`src/rtl/core_seq_pkg.sv`:
```
// Shared types and constants for the matmul core job sequencer and its helpers.
package core_seq_pkg;

  localparam int unsigned DEF_COMPUTE_CYCLES = 11;
  localparam int unsigned CNT_W              = 8;

  typedef enum logic [2:0] {
    IDLE,
    LOAD_W,
    LOAD_A,
    COMPUTE,
    RESULT,
    DONE
  } seq_state_t;

endpackage

```
`src/rtl/core_sequencer_if.sv`:
```
// Job, tile and result handshakes between the front end and the core sequencer.
interface core_sequencer_if #(
  parameter int unsigned TILE_W = 8
);

  logic              start;
  logic [TILE_W-1:0] num_tiles;
  logic              w_valid;
  logic              w_ready;
  logic              a_valid;
  logic              a_ready;
  logic              weight_load;
  logic              act_load;
  logic              res_valid;
  logic              res_ready;
  logic [TILE_W-1:0] tile_idx;
  logic              busy;
  logic              done;

  modport master (
    output start, num_tiles, w_valid, a_valid, res_ready,
    input  w_ready, a_ready, weight_load, act_load, res_valid, tile_idx, busy, done
  );

  modport slave (
    input  start, num_tiles, w_valid, a_valid, res_ready,
    output w_ready, a_ready, weight_load, act_load, res_valid, tile_idx, busy, done
  );

endinterface

```
`src/rtl/seq_counter.sv`:
```
// Loadable down-counter that saturates at zero; shared with the tile-memory controller.
module seq_counter #(
  parameter int unsigned WIDTH = 8
) (
  input  logic             clk,
  input  logic             reset,
  input  logic             load,
  input  logic [WIDTH-1:0] load_value,
  input  logic             dec,
  output logic [WIDTH-1:0] value,
  output logic             zero
);

  always_ff @(posedge clk or posedge reset) begin
    if (reset) begin
      value <= '0;
    end else if (load) begin
      value <= load_value;
    end else if (dec && (value != '0)) begin
      value <= value - WIDTH'(1);
    end
  end

  assign zero = (value == '0);

endmodule

```
`src/rtl/core_sequencer.sv`:
```
// Job-level controller for the 4x4 systolic core: one weight tile, N activation
// tiles, fixed compute latency per tile, result handed downstream per tile.
module core_sequencer
  import core_seq_pkg::*;
#(
  parameter int unsigned TILE_W         = 8,
  parameter int unsigned COMPUTE_CYCLES = DEF_COMPUTE_CYCLES
) (
  input  logic             clk,
  input  logic             reset,
  core_sequencer_if.slave  bus
);

  localparam logic [CNT_W-1:0] LAT_INIT = CNT_W'(COMPUTE_CYCLES - 1);

  seq_state_t        state;
  seq_state_t        state_nx;
  logic [TILE_W-1:0] tile_cnt;
  logic [TILE_W-1:0] tile_idx_q;
  logic              last_tile;

  logic [CNT_W-1:0]  cnt_value;
  logic              cnt_zero;
  logic              cnt_load;
  logic              cnt_dec;

  logic              w_ready;
  logic              a_ready;
  logic              weight_load;
  logic              act_load;
  logic              res_valid;
  logic              done;

  seq_counter #(
    .WIDTH (CNT_W)
  ) u_lat_cnt (
    .clk        (clk),
    .reset      (reset),
    .load       (cnt_load),
    .load_value (LAT_INIT),
    .dec        (cnt_dec),
    .value      (cnt_value),
    .zero       (cnt_zero)
  );

  assign last_tile = (tile_idx_q == (tile_cnt - TILE_W'(1)));

  always_ff @(posedge clk or posedge reset) begin
    if (reset) begin
      state <= IDLE;
    end else begin
      state <= state_nx;
    end
  end

  always_comb begin
    state_nx    = state;
    w_ready     = 1'b0;
    a_ready     = 1'b0;
    weight_load = 1'b0;
    act_load    = 1'b0;
    res_valid   = 1'b0;
    done        = 1'b0;
    cnt_load    = 1'b0;
    cnt_dec     = 1'b0;
    unique case (state)
      IDLE: begin
        if (bus.start) begin
          state_nx = (bus.num_tiles != '0) ? LOAD_W : DONE;
        end
      end
      LOAD_W: begin
        w_ready = 1'b1;
        if (bus.w_valid) begin
          weight_load = 1'b1;
          state_nx    = LOAD_A;
        end
      end
      LOAD_A: begin
        a_ready = 1'b1;
        if (bus.a_valid) begin
          act_load = 1'b1;
          cnt_load = 1'b1;
          state_nx = (COMPUTE_CYCLES <= 1) ? RESULT : COMPUTE;
        end
      end
      COMPUTE: begin
        cnt_dec = 1'b1;
        // Leave on the step that takes the counter to 0, so RESULT coincides
        // with zero and the act_load-to-res_valid latency is COMPUTE_CYCLES.
        if ((cnt_value == CNT_W'(1)) || cnt_zero) begin
          state_nx = RESULT;
        end
      end
      RESULT: begin
        res_valid = 1'b1;
        if (bus.res_ready) begin
          state_nx = last_tile ? DONE : LOAD_A;
        end
      end
      DONE: begin
        done     = 1'b1;
        state_nx = IDLE;
      end
      default: state_nx = IDLE;
    endcase
  end

  always_ff @(posedge clk or posedge reset) begin
    if (reset) begin
      tile_cnt   <= '0;
      tile_idx_q <= '0;
    end else if ((state == IDLE) && bus.start) begin
      tile_cnt   <= bus.num_tiles;
      tile_idx_q <= '0;
    end else if ((state == RESULT) && bus.res_ready && !last_tile) begin
      tile_idx_q <= tile_idx_q + TILE_W'(1);
    end
  end

  assign bus.w_ready     = w_ready;
  assign bus.a_ready     = a_ready;
  assign bus.weight_load = weight_load;
  assign bus.act_load    = act_load;
  assign bus.res_valid   = res_valid;
  assign bus.done        = done;
  assign bus.busy        = (state != IDLE);
  assign bus.tile_idx    = tile_idx_q;

endmodule

```
`src/flat_wrapper.sv`:
```
// flat-port wrapper written by rule: the top's interface ports become plain ports
module core_sequencer_flat import core_seq_pkg::*;
#(
  parameter int unsigned TILE_W         = 8,
  parameter int unsigned COMPUTE_CYCLES = DEF_COMPUTE_CYCLES
)
  (clk, reset, bus_start, bus_num_tiles, bus_w_valid, bus_a_valid, bus_res_ready, bus_w_ready, bus_a_ready, bus_weight_load, bus_act_load, bus_res_valid, bus_tile_idx, bus_busy, bus_done);
  core_sequencer_if #(.TILE_W(TILE_W)) bus_i ();
  input  logic clk;
  input  logic reset;
  input wire logic [$bits(bus_i.start)-1:0] bus_start;
  input wire logic [$bits(bus_i.num_tiles)-1:0] bus_num_tiles;
  input wire logic [$bits(bus_i.w_valid)-1:0] bus_w_valid;
  input wire logic [$bits(bus_i.a_valid)-1:0] bus_a_valid;
  input wire logic [$bits(bus_i.res_ready)-1:0] bus_res_ready;
  output wire logic [$bits(bus_i.w_ready)-1:0] bus_w_ready;
  output wire logic [$bits(bus_i.a_ready)-1:0] bus_a_ready;
  output wire logic [$bits(bus_i.weight_load)-1:0] bus_weight_load;
  output wire logic [$bits(bus_i.act_load)-1:0] bus_act_load;
  output wire logic [$bits(bus_i.res_valid)-1:0] bus_res_valid;
  output wire logic [$bits(bus_i.tile_idx)-1:0] bus_tile_idx;
  output wire logic [$bits(bus_i.busy)-1:0] bus_busy;
  output wire logic [$bits(bus_i.done)-1:0] bus_done;
  assign bus_i.start = bus_start;
  assign bus_i.num_tiles = bus_num_tiles;
  assign bus_i.w_valid = bus_w_valid;
  assign bus_i.a_valid = bus_a_valid;
  assign bus_i.res_ready = bus_res_ready;
  assign bus_w_ready = bus_i.w_ready;
  assign bus_a_ready = bus_i.a_ready;
  assign bus_weight_load = bus_i.weight_load;
  assign bus_act_load = bus_i.act_load;
  assign bus_res_valid = bus_i.res_valid;
  assign bus_tile_idx = bus_i.tile_idx;
  assign bus_busy = bus_i.busy;
  assign bus_done = bus_i.done;
  core_sequencer #(.TILE_W(TILE_W), .COMPUTE_CYCLES(COMPUTE_CYCLES)) u_core (.clk(clk), .reset(reset), .bus(bus_i));
endmodule
```
`config.mk`:
```
export PLATFORM = asap7
export DESIGN_NAME = core_sequencer_flat
export DESIGN_NICKNAME = d
export VERILOG_FILES = /design/src/rtl/core_seq_pkg.sv /design/src/rtl/core_sequencer_if.sv /design/src/rtl/seq_counter.sv /design/src/rtl/core_sequencer.sv /design/src/flat_wrapper.sv
export SDC_FILE = /design/constraint.sdc
export NUM_CORES = 1
export LEC_CHECK = 0
export BUFFER_PORTS_ARGS = -buffer_cell BUFx2_ASAP7_75t_R
export CORE_MARGIN = 1
export CORE_UTILIZATION = 45
export CORNER = BC
export CTS_CLUSTER_DIAMETER = 30
export DETAILED_ROUTE_END_ITERATION = 16
export PLACE_DENSITY = 0.69
export SYNTH_ARGS = -nofsm -noshare
export SYNTH_HDL_FRONTEND = slang
export SYNTH_HIERARCHICAL = 1
export SYNTH_MINIMUM_KEEP_SIZE = 0
export SYNTH_SLANG_ARGS = --single-unit
export TNS_END_PERCENT = 30
```
`constraint.sdc`:
```
# times in ps, capacitances in fF
create_clock -name clk -period 230 [get_ports clk]
set_input_delay 23 -clock clk [delete_from_list [all_inputs] [get_ports clk]]
set_output_delay 23 -clock clk [all_outputs]
set_load 10 [all_outputs]
```
== Word-level counts from Yosys, hierarchy flattened ==
Index checks and enable logic that the tools add are counted.

* Flip-flop bits (word level): 27
* Input bits: 14
* Output and inout port bits: 15
* Logic and storage cells: 54

* Add/subtract/negate cells: 3
* Equal/unequal tests: 12
* Muxes and demuxes: 21
* Reduce and logical (&&, ||, !) cells: 14

{| class="wikitable"
|+ Operators by type and width
! cell !! number
|-
| 8-bit 2-to-1 mux || 4
|-
| 3-bit 2-to-1 mux || 7
|-
| 8-bit nonzero test || 2
|-
| 8-bit by 1-bit subtractor with 8-bit output (second input constant) || 2
|-
| 3-bit case mux with 5 select lines || 1
|-
| 1-bit 2-to-1 mux || 9
|-
| 8-bit by 1-bit adder with 8-bit output (second input constant) || 1
|-
| 8-bit by 1-bit equality test with 1-bit output (second input constant) || 1
|-
| 8-bit equality test || 1
|-
| 8-bit logical NOT || 1
|-
| 2-bit != test (second input constant) || 4
|-
| 3-bit by 2-bit equality test with 1-bit output (second input constant) || 2
|-
| 3-bit equality test (second input constant) || 2
|-
| 5-bit AND reduction || 1
|-
| 1-bit logical AND || 4
|-
| 2-bit nonzero test || 2
|-
| 3-bit by 1-bit equality test with 1-bit output (second input constant) || 1
|-
| 3-bit logical NOT || 1
|-
| 3-bit nonzero test || 1
|-
| 2-bit by 1-bit != test with 1-bit output (second input constant) || 1
|-
| 1-bit logical NOT || 1
|-
| 1-bit logical OR || 1
|}

== Longest topological paths before layout ==
Gate-level depths: netlist of the first run.

* Depth after elaboration: 6
* Gate-level depth with buffers: 9
* Gate-level depth less buffers: 7

== Hierarchy ==
Netlist of the first run, hierarchy kept.

{| class="wikitable"
|+ By module, submodules not included
! module !! instances !! cells each !! area each (um2) !! seq. area each (um2)
|-
| core_sequencer || 1 || 156 || 20.733 || 7.203
|-
| seq_counter || 1 || 63 || 8.500 || 3.033
|}

== Least setup slack after synthesis of the first run ==
OpenSTA, ideal clock, no wires.

* Path type: reg-to-reg
* From: reg u_core.state[0]
* To: reg u_core.u_lat_cnt.value[1]
* Library setup time: 5.9 ps
* Arrival time: 259.6 ps
* Data required time: 224.1 ps
* Slack: -35.5 ps
* Cell stages (with the launch flop): 9
* Path buffers: 1
* Period minus slack after synthesis: 265.5 ps
* Cells stage by stage: DFFASRHQNx1 > NAND2x1 > NOR2x1 > AND2x2 > BUFx2 > INVx1 > NAND2x1 > AO21x1 > OA211x2

* Elaborated cells between the ends (all ways): 7
* Those cells by class: eq/ne (2); mux (3); reduce/logical (2)

{| class="wikitable"
|+ RTL lines
! item !! line !! RTL
|-
| from (decl) || core_sequencer.sv:16 || <nowiki>seq_state_t state;</nowiki>
|-
| from (signal assigned) || core_sequencer.sv:52 || <nowiki>state <= state_nx;</nowiki>
|-
| 3-bit by 2-bit equality test with 1-bit output * || - ||
|-
| 1-bit 2-to-1 mux * || - ||
|-
| named net bus_act_load || flat_wrapper.sv:19 || <nowiki>output wire logic [$bits(bus_i.act_load)-1:0] bus_act_load;</nowiki>
|-
| 8-bit 2-to-1 mux / 2-bit nonzero test (equally long branches) || - ||
|-
| to (signal assigned) || seq_counter.sv:18 || <nowiki>value <= load_value;</nowiki>
|-
| to (signal assigned) || seq_counter.sv:20 || <nowiki>value <= value - WIDTH'(1);</nowiki>
|-
| to (decl) || seq_counter.sv:10 || <nowiki>output logic [WIDTH-1:0] value,</nowiki>
|}

Mark *: on every way through the listed nets, which the timed path passes. The rest lies on a longest branch.
A chain may end at the register's enable or synchronous reset.

== Worst setup path after layout of the first run ==
* From: reg u_core.tile_cnt[1]
* To: reg u_core.state[1]

* Word-level cells in the longest chain between the ends: 5

{| class="wikitable"
|+ Ends and longest elaborated chain
! item !! line !! RTL
|-
| from (decl) || core_sequencer.sv:18 || <nowiki>logic [TILE_W-1:0] tile_cnt;</nowiki>
|-
| from (signal assigned) || core_sequencer.sv:114 || <nowiki>tile_cnt <= bus.num_tiles;</nowiki>
|-
| 8-bit by 1-bit subtractor with 8-bit output || core_sequencer.sv:46 || <nowiki>assign last_tile = (tile_idx_q == (tile_cnt - TILE_W'(1)));</nowiki>
|-
| 8-bit equality test || core_sequencer.sv:46 ||
|-
| 3-bit 2-to-1 mux || core_sequencer.sv:98 || <nowiki>state_nx = last_tile ? DONE : LOAD_A;</nowiki>
|-
| 3-bit 2-to-1 mux || core_sequencer.sv:97 || <nowiki>if (bus.res_ready) begin</nowiki>
|-
| 3-bit case mux with 5 select lines || core_sequencer.sv:66 || <nowiki>unique case (state)</nowiki>
|}

Every way passes these cells. The select of a mux whose other input is x is not followed.

==> key figures, run 1 <==
Clocking
  – # H-tree levels: 1
  – Reg clk slew, reported paths: 35 ps
  – CTS tree: done
  – # clock sinks: 27
  – Worst skew pair latency: 38 ps
  – Inserted Clock Buffers: 3
  – Post-CTS Hold Fix Bufs: 9
  – Longest Clk Path Bufs: 2
  – Post-CTS setup buffers: 0
  – Post_cts resized: 0
  – CTS root buffer: BUFx2

Final layout
  – Layout Nets: 312
  – Fillers: 347
  – Antenna diodes: 0
  – Area delta synth->final: 22.8%
  – Sequential cell area: 10.2 um^2
  – Area occupied by multi-input gates: 16.9 um^2
  – Fraction of layout instances using a drive strength above 1: 0.414

Critical path
  – Kind of critical path: flip-flop to flip-flop
  – RR Startpoint: u_core/tile_cnt[1]$_DFFE_PP0P_
  – FF-to-FF End: u_core/state[1]$_DFFE_PP0P_
  – Critical Path AT: 248 ps
  – Critical path endpoint category: flip-flop
  – Required time worst endpoint: 256 ps
  – Register-to-Register Path Depth: 8
  – Setup crit start kind: flip-flop
  – Worst reg-to-reg setup slack: 7 ps
  – Crit Path Max Fanout: 6

Job
  – Max-cap viol count: 0

Drt
  – DR top layer: M5
  – Total routed wirelength: 558 um
  – Drt wl/cell: 1.57 um
  – Routed wl M3: 277 um
  – Initial DRC Count: 30
  – DRT antenna net count: 0
  – Routed vias/inst: 6.44
  – Wl on M2: 224 um
  – Via Count: 2286
  – Pre-antenna DRT Iters: 4
  – M4 wire len: 35 um
  – DRC errors left: 0

Power
  – IR drop worst, VDD: 5.90 mV
  – PD cells: 32400 nW/um^2
  – Leak: 19.3 nW

Floorplan
  – Die height: 10.1 um
  – FP Rows: 29
  – Die width: 10.1 um
  – Starting Density: 0.467
  – Die area: 101 um^2
  – I/O pin cnt: 29
  – Core area: 62.6 um^2

Synthesis
  – Largest family of logic cells by synthesized area: simple AND/OR/NAND/NOR gates
  – Fraction of registers with async set/reset: 1.00
  – Xor/xnor cell area share of the yosys netlist: 0.0554
  – Syn avg cell area: 0.133 um^2
  – Share of the synthesized area in the top cell type: 0.350
  – Yosys reg bits: 27
  – Top FF cell, synth: DFFASRHQNx1
  – Synth Warn #: 34
  – Commonest cells in the netlist: 27 x DFFASRHQNx1, 23 x INVx1, 19 x NAND2x1
  – Post-synthesis cell type count: 41
  – Most common cell in the netlist: DFFASRHQNx1
  – Post-synthesis adder-cell area fraction: 0
  – Compound-gate portion of the synthesized area: 0.212
  – Synth area leaders: DFFASRHQNx1 35%, NAND2x1 5.7%, OR3x1 4.2%
  – Area fraction in and, or, nand and nor cells after synthesis: 0.305
  – Seq/Total Area, Yosys: 0.350
  – Post-synth top area cell: DFFASRHQNx1
  – Post-Syn Area: 29.2 um^2
  – Post-synthesis cell count: 219

STA
  – Fin Clk Skew: 3.56 ps
  – Hold Vio Cnt, Final: 0
  – Final Cycle Share: 0.968
  – Hold Slack: 1.39 ps
  – Max-slew violations: 0
  – Slew HR: 0.616
  – Worst Max-Slew Pin Slew: 123 ps
  – Final setup vio count: 0
  – RSZ-0062 raised after global routing: no
  – Setup TNS: 0 ps
  – Final Critical Period: 223 ps
  – Peak Freq: 4490 MHz

Global route
  – Vias in the first global route: 1992
  – Pin count of the biggest net entering global routing: 20
  – First-pass GRT wire length: 881 um
  – Global route overflow: 0
  – GRT Util Overall: 0.0680

Outcome
  – Status: completed

Min path
  – Hold crit path type: primary input to async pin

Place
  – Gpl congestion: 0.546
  – Detailed placer's ending HPWL: 434 um
  – Port Buf Inserts: 28
worst max-delay path: stages, from the launching register on:
cell and delay, ps:
DFFASRHQNx1 49, BUFx3 19, AND5x2 33, XNOR2x1 18, AO221x2 19, AOI221x1 15
BUFx3 23, OA211x2 24, AOI211x1 10
cell type report:
class / count / area share
Multi-Input combinational cell: 153 / 0.471
Sequential cell: 27 / 0.285
Timing Repair Buffer: 52 / 0.113
Tap cell: 58 / 0.0471
Tie cell: 35 / 0.0426
Inverter: 26 / 0.0333
Clock buffer: 4 / 0.00812
power breakdown:
part | internal (mW) | switching (mW) | total [mW]
combinational | 0.347 | 0.378 | 0.725
sequential | 0.262 | 0.0968 | 0.359
clock | 0.0235 | 0.0551 | 0.0786
through the flow:
stage	area (um^2)	utilization	cells	worst slack [ps]	total power [mW]
global route	35.9	0.574	355	2.04	1.20
floorplan	30.8	-	251	0.723	0.979
global placement	35.0	0.559	342	14.3	1.08
finish	35.9	0.574	355	7.31	1.16
CTS	35.9	0.574	355	7.69	1.16
detailed placement	35.0	0.559	342	11.9	1.08
per-layer routing:
layer  global-route usage  vias to the layer above
M7                      0                        -
M4                 0.0105                       23
M5                 0.0266                        0
M1                      -                      879
M2                  0.153                     1278
M3                  0.140                      106
M6                      0                        0
flip-flops by register name, summed over array words and instances (netlist names):
name                    count
u_core/u_lat_cnt/value      8
u_core/tile_cnt             8
u_core/bus.tile_idx         8
u_core/state                3
worst max path at each step:
stage                                        start                                  to
finish              u_core/tile_cnt[1]$_DFFE_PP0P_         u_core/state[1]$_DFFE_PP0P_
global route        u_core/tile_cnt[1]$_DFFE_PP0P_         u_core/state[1]$_DFFE_PP0P_
CTS                 u_core/tile_cnt[1]$_DFFE_PP0P_         u_core/state[1]$_DFFE_PP0P_
detailed placement  u_core/tile_cnt[1]$_DFFE_PP0P_         u_core/state[1]$_DFFE_PP0P_
global placement    u_core/tile_cnt[0]$_DFFE_PP0P_  u_core/bus.tile_idx[3]$_DFFE_PP0P_
floorplan           u_core/tile_cnt[1]$_DFFE_PP0P_  u_core/bus.tile_idx[3]$_DFFE_PP0P_
cell usage in the layout, fill, tap and decap left out, types with 6 or more instances in the layout:
| cell type | n |
|---|---|
| AO21x1 | 10 |
| INVx1 | 22 |
| DFFASRHQNx1 | 27 |
| OR3x1 | 14 |
| NOR2x1 | 9 |
| TIEHIx1 | 29 |
| AND3x1 | 12 |
| BUFx2 | 41 |
| AND2x2 | 12 |
| OA21x2 | 11 |
| OA211x2 | 8 |
| TIELOx1 | 6 |
| BUFx3 | 14 |
| NAND2x1 | 18 |
logic make-up after synthesis:
| group | after synthesis |
|---|---|
| DFF | 27 |
| AOI/OAI and AO/OA | 52 |
| and+or+nand+nor | 91 |
| buffers and inverters | 36 |
| xor gates and xnor gates | 10 |
| other | 3 |
Power figures use the tool's default switching activity.
==> run 2, diff against run 1 <==
RECOVER_POWER = 25   (was default)
SETUP_SLACK_MARGIN = 30.0   (was default)
==> key figures, run 2 (same netlist as run 1, synthesis figures left out) <==
Outcome
  – Status: completed

Global route
  – Vias in the first global route: 2065
  – GRT Util Overall: 0.0719
  – First-pass GRT wire length: 936 um
  – Pin count of the biggest net entering global routing: 23
  – Global route overflow: 0

Final layout
  – Antenna diodes: 0
  – Area delta synth->final: 27.1%
  – Fraction of layout instances using a drive strength above 1: 0.434
  – Final instance area: 37.1 um^2
  – Fillers: 358
  – Layout Nets: 319
  – Commonest cells after routing, fill and taps aside: 39 x BUFx2, 29 x TIEHIx1, 27 x DFFASRHQNx1
  – Most common cell after layout, fill and taps aside: BUFx2

Floorplan
  – Die area: 101 um^2
  – I/O pin cnt: 29
  – Die width: 10.1 um
  – Core area: 62.6 um^2
  – Die height: 10.1 um
  – Starting Density: 0.467
  – FP Rows: 29

STA
  – Final Critical Period: 226 ps
  – Final Cycle Share: 0.984
  – Final setup vio count: 0
  – Hold Vio Cnt, Final: 0
  – Fin Clk Skew: 4.31 ps
  – Hold Slack: 6.44 ps
  – Max-slew violations: 0
  – Setup TNS: 0 ps
  – Worst Max-Slew Pin Slew: 122 ps
  – Slew HR: 0.620
  – Peak Freq: 4420 MHz
  – RSZ-0062 raised after global routing: yes

Power
  – PD cells: 33200 nW/um^2
  – IR drop worst, VDD: 6.52 mV
  – NetSw: 0.542 mW
  – Leak: 20.7 nW
  – Share of power burned in registers: 0.289
  – Switching part of the total power: 0.439
  – Clock power frac: 0.086
  – Combinational power share: 0.626
  – Internal power: 0.693 mW

Place
  – DP Area: 34.6 um^2
  – Port Buf Inserts: 28
  – Detailed placer's ending HPWL: 430 um
  – Gpl congestion: 0.545

Critical path
  – Setup crit start kind: flip-flop
  – Kind of critical path: flip-flop to flip-flop
  – Critical Path AT: 252 ps
  – Cells along the critical path: BUFx3 -> AND5x2 -> XNOR2x1 -> AO221x2 -> AOI221x1 -> BUFx3 -> OA211x2 -> AOI211x1
  – Crit Path Max Fanout: 5
  – Critical path endpoint category: flip-flop
  – Worst reg-to-reg setup slack: 4 ps
  – Required time worst endpoint: 255 ps
  – Critical-path top delay cell: DFFASRHQNx1
  – Crit path max-delay family: compound AO/OA/AOI/OAI gates
  – Crit path buf inv count: 2
  – Critical path's largest stage delay: 52 ps
  – Most frequent CP cell: BUFx3

Drt
  – Total routed wirelength: 564 um
  – DRT antenna net count: 0
  – Drt wl/cell: 1.56 um
  – Via Count: 2289
  – Routed vias/inst: 6.32
  – Initial DRC Count: 64
  – DRC errors left: 0
  – Pre-antenna DRT Iters: 4

Clocking
  – CTS root buffer: BUFx2
  – # H-tree levels: 1
  – Worst skew pair latency: 39 ps
  – # clock sinks: 27
  – Inserted Clock Buffers: 3
  – CTS tree: done
  – Longest Clk Path Bufs: 2
  – Reg clk slew, reported paths: 37 ps

Job
  – Max-cap viol count: 0

Min path
  – Hold crit path type: primary input to flip-flop
==> run 2: timing repair <==
action | 4_1_cts | 5_1_grt
pin swaps | 5 | 5
resized for setup | 0 | 10
setup buffers | 4 | 6
endpoints found under the setup margin | 20 | 23
endpoints found under the hold margin | 16 | 4
hold buffers | 9 | 1
==> run 2: power groups by stage <==
stage                     combinational [mW]  sequential (mW)  clock (mW)
after global routing                   0.800            0.364       0.112
final                                  0.772            0.357       0.106
after detailed placement               0.696            0.372           0
after CTS                              0.719            0.363       0.107
after floorplan                        0.640            0.345           0
after global placement                 0.693            0.371           0
==> run 2: final timing paths <==
check / cells after the start / to / start
worst max-delay path: 8 / u_core/state[1]$_DFFE_PP0P_ / u_core/tile_cnt[1]$_DFFE_PP0P_
worst min-delay path: 4 / u_core/tile_cnt[0]$_DFFE_PP0P_ / bus_num_tiles[0]
worst max register to register: 8 / u_core/state[1]$_DFFE_PP0P_ / u_core/tile_cnt[1]$_DFFE_PP0P_
worst min register to register: 2 / u_core/u_lat_cnt/value[7]$_DFFE_PP0P_ / u_core/u_lat_cnt/value[7]$_DFFE_PP0P_
max in group asynchronous: 4 / u_core/state[0]$_DFFE_PP0P_ / reset
min in group asynchronous: 4 / u_core/u_lat_cnt/value[0]$_DFFE_PP0P_ / reset
==> run 2: tightest hold or removal path: stages <==
cell and delay, ps:
BUFx2 10, BUFx2 13, NOR2x1 8, AOI21x1 6
==> run 2: cell type report <==
class	instances	area (um^2)	area share
sequential	27	10.2	0.276
inverter	26	1.24	0.0334
timing repair buffer	59	5.10	0.137
tie	35	1.53	0.0412
tap	58	1.69	0.0455
clock buffer	4	0.452	0.0122
multi-input combinational	153	16.9	0.455
==> run 2: per-stage QoR <==
stage	cells	worst slack [ps]	utilization	power (mW)
6_report	362	3.70	0.594	1.23
5_1_grt	362	2.74	0.594	1.28
4_1_cts	355	5.41	0.577	1.19
3_5_place_dp	338	4.55	0.554	1.07
3_3_place_gp	338	6.59	0.554	1.06
2_1_floorplan	251	2.11	-	0.985
==> run 2: per-layer routing <==
layer,up-vias,routed length (um),part of all wire,global-route usage
M6,0,0,0,0
M2,1278,227,0.40,0.170
M3,100,279,0.49,0.141
M5,0,16,0.028,0.0232
M7,-,0,0,0
M4,17,40,0.071,0.0158
M1,894,-,-,-
==> run 3, diff against run 2 <==
CORE_ASPECT_RATIO = 1.4   (was default)
SLEW_MARGIN = 40   (was default)
==> key figures, run 3 (same netlist as run 1, synthesis figures left out) <==
Place
  – DP Area: 35.3 um^2
  – Port Buf Inserts: 28
  – Detailed placer's ending HPWL: 460 um
  – Gpl congestion: 0.584

Floorplan
  – Die height: 11.5 um
  – I/O pin cnt: 29
  – Starting Density: 0.458
  – Core area: 63.8 um^2
  – Die width: 8.81 um
  – FP Rows: 35
  – Die area: 102 um^2

STA
  – Fin Clk Skew: 3.55 ps
  – Max-slew violations: 0
  – Hold Vio Cnt, Final: 0
  – Setup TNS: 0 ps
  – Slew HR: 0.618
  – Worst Max-Slew Pin Slew: 122 ps
  – Peak Freq: 4540 MHz
  – Final Critical Period: 220 ps
  – Final Cycle Share: 0.958
  – RSZ-0062 raised after global routing: yes
  – Final setup vio count: 0

Job
  – Max-cap viol count: 0

Drt
  – Drt wl/cell: 1.55 um
  – Total routed wirelength: 574 um
  – Via Count: 2251
  – Pre-antenna DRT Iters: 3
  – Initial DRC Count: 52
  – DRT antenna net count: 0
  – DRC errors left: 0
  – Routed vias/inst: 6.07

Clocking
  – Longest Clk Path Bufs: 2
  – CTS tree: done
  – Worst skew pair latency: 38 ps
  – # H-tree levels: 1
  – # clock sinks: 27
  – Reg clk slew, reported paths: 34 ps
  – Inserted Clock Buffers: 3
  – CTS root buffer: BUFx2

Final layout
  – Fraction of layout instances using a drive strength above 1: 0.429
  – Area occupied by multi-input gates: 16.9 um^2
  – Layout Utilization: 0.575
  – Layout Nets: 316
  – Fillers: 374
  – Sequential cell area: 10.2 um^2
  – Commonest cells after routing, fill and taps aside: 40 x BUFx2, 29 x TIEHIx1, 27 x DFFASRHQNx1
  – Area delta synth->final: 25.4%
  – Antenna diodes: 0
  – Final instance area: 36.7 um^2
  – Most common cell after layout, fill and taps aside: BUFx2

Global route
  – First-pass GRT wire length: 969 um
  – GRT Util Overall: 0.0727
  – Pin count of the biggest net entering global routing: 23
  – Global route overflow: 0
  – Vias in the first global route: 2265

Outcome
  – Status: completed

Critical path
  – Cells along the critical path: BUFx3 -> AND5x2 -> XNOR2x1 -> AO221x2 -> AOI221x1 -> BUFx6f -> OA211x2 -> AOI211x1
  – Register-to-Register Path Depth: 8
  – Crit path max-delay family: compound AO/OA/AOI/OAI gates
  – Setup crit start kind: flip-flop
  – Kind of critical path: flip-flop to flip-flop
  – Critical path's largest stage delay: 49 ps
  – Crit Path Max Fanout: 9
  – Crit path buf inv count: 2
  – Levels on crit path: 8
  – Required time worst endpoint: 255 ps
  – Critical-path top delay cell: DFFASRHQNx1
  – Critical path endpoint category: flip-flop
  – Critical Path AT: 245 ps

Min path
  – Hold crit path type: primary input to async pin

Power
  – PD cells: 32400 nW/um^2
  – IR drop worst, VDD: 5.17 mV
  – Leak: 19.6 nW
-- run 3: path summary, 6_finish.rpt --
path                       slack (ps)                           start                               endpoint
min                                 2                           reset  u_core/u_lat_cnt/value[7]$_DFFE_PP0P_
max in group asynchronous         185                           reset     u_core/bus.tile_idx[0]$_DFFE_PP0P_
min reg2reg                        53  u_core/tile_cnt[7]$_DFFE_PP0P_         u_core/tile_cnt[7]$_DFFE_PP0P_
max reg2reg                        10  u_core/tile_cnt[1]$_DFFE_PP0P_            u_core/state[1]$_DFFE_PP0P_
min in group clk                    7                bus_num_tiles[0]         u_core/tile_cnt[0]$_DFFE_PP0P_
max                                10  u_core/tile_cnt[1]$_DFFE_PP0P_            u_core/state[1]$_DFFE_PP0P_
-- run 3: cell type report --
cell class	instances	area share
multi-input cells	153	0.461
repair buffers	56	0.121
well taps	70	0.0557
flip-flops and latches	27	0.279
clock buffers	4	0.00795
inverters	26	0.0334
tie cells	35	0.0417
-- run 3: power by group --
group | switching, mW | internal [mW]
Combinational | 0.393 | 0.366
Sequential | 0.0888 | 0.262
Clock | 0.0543 | 0.0235
-- run 3: worst reg2reg max path, stage by stage (launching register included) --
cell and delay (ps):
DFFASRHQNx1 49, BUFx3 18, AND5x2 33, XNOR2x1 18, AO221x2 19, AOI221x1 13, BUFx6f 20, OA211x2 27
AOI211x1 11
-- run 3: what timing repair did --
action                     CTS  global route
hold buffers                 9             0
setup buffers                3             2
hold endpoints to repair    16             0
resized for setup            0             2
setup endpoints to repair   22            23
-- run 3: metal layers --
layer / vias up / wire, um / share of wire / global-route usage
M1: 887 / - / - / -
M2: 1267 / 188 / 0.33 / 0.128
M3: 78 / 342 / 0.60 / 0.183
M4: 19 / 22 / 0.038 / 0.0106
M5: 0 / 21 / 0.037 / 0.0230
M6: 0 / 0 / 0 / 0
M7: - / 0 / 0 / 0
-- run 3: per-stage QoR --
stage               cells  power (mW)  setup slack [ps]  hold WS [ps]
CTS                   369        1.18              12.1          3.33
finish                371        1.19              9.75          2.33
detailed placement    353        1.09              12.0          35.7
floorplan             251       0.985              2.11          20.3
global route          371        1.23              6.65          2.98
global placement      353        1.09              13.4          35.3
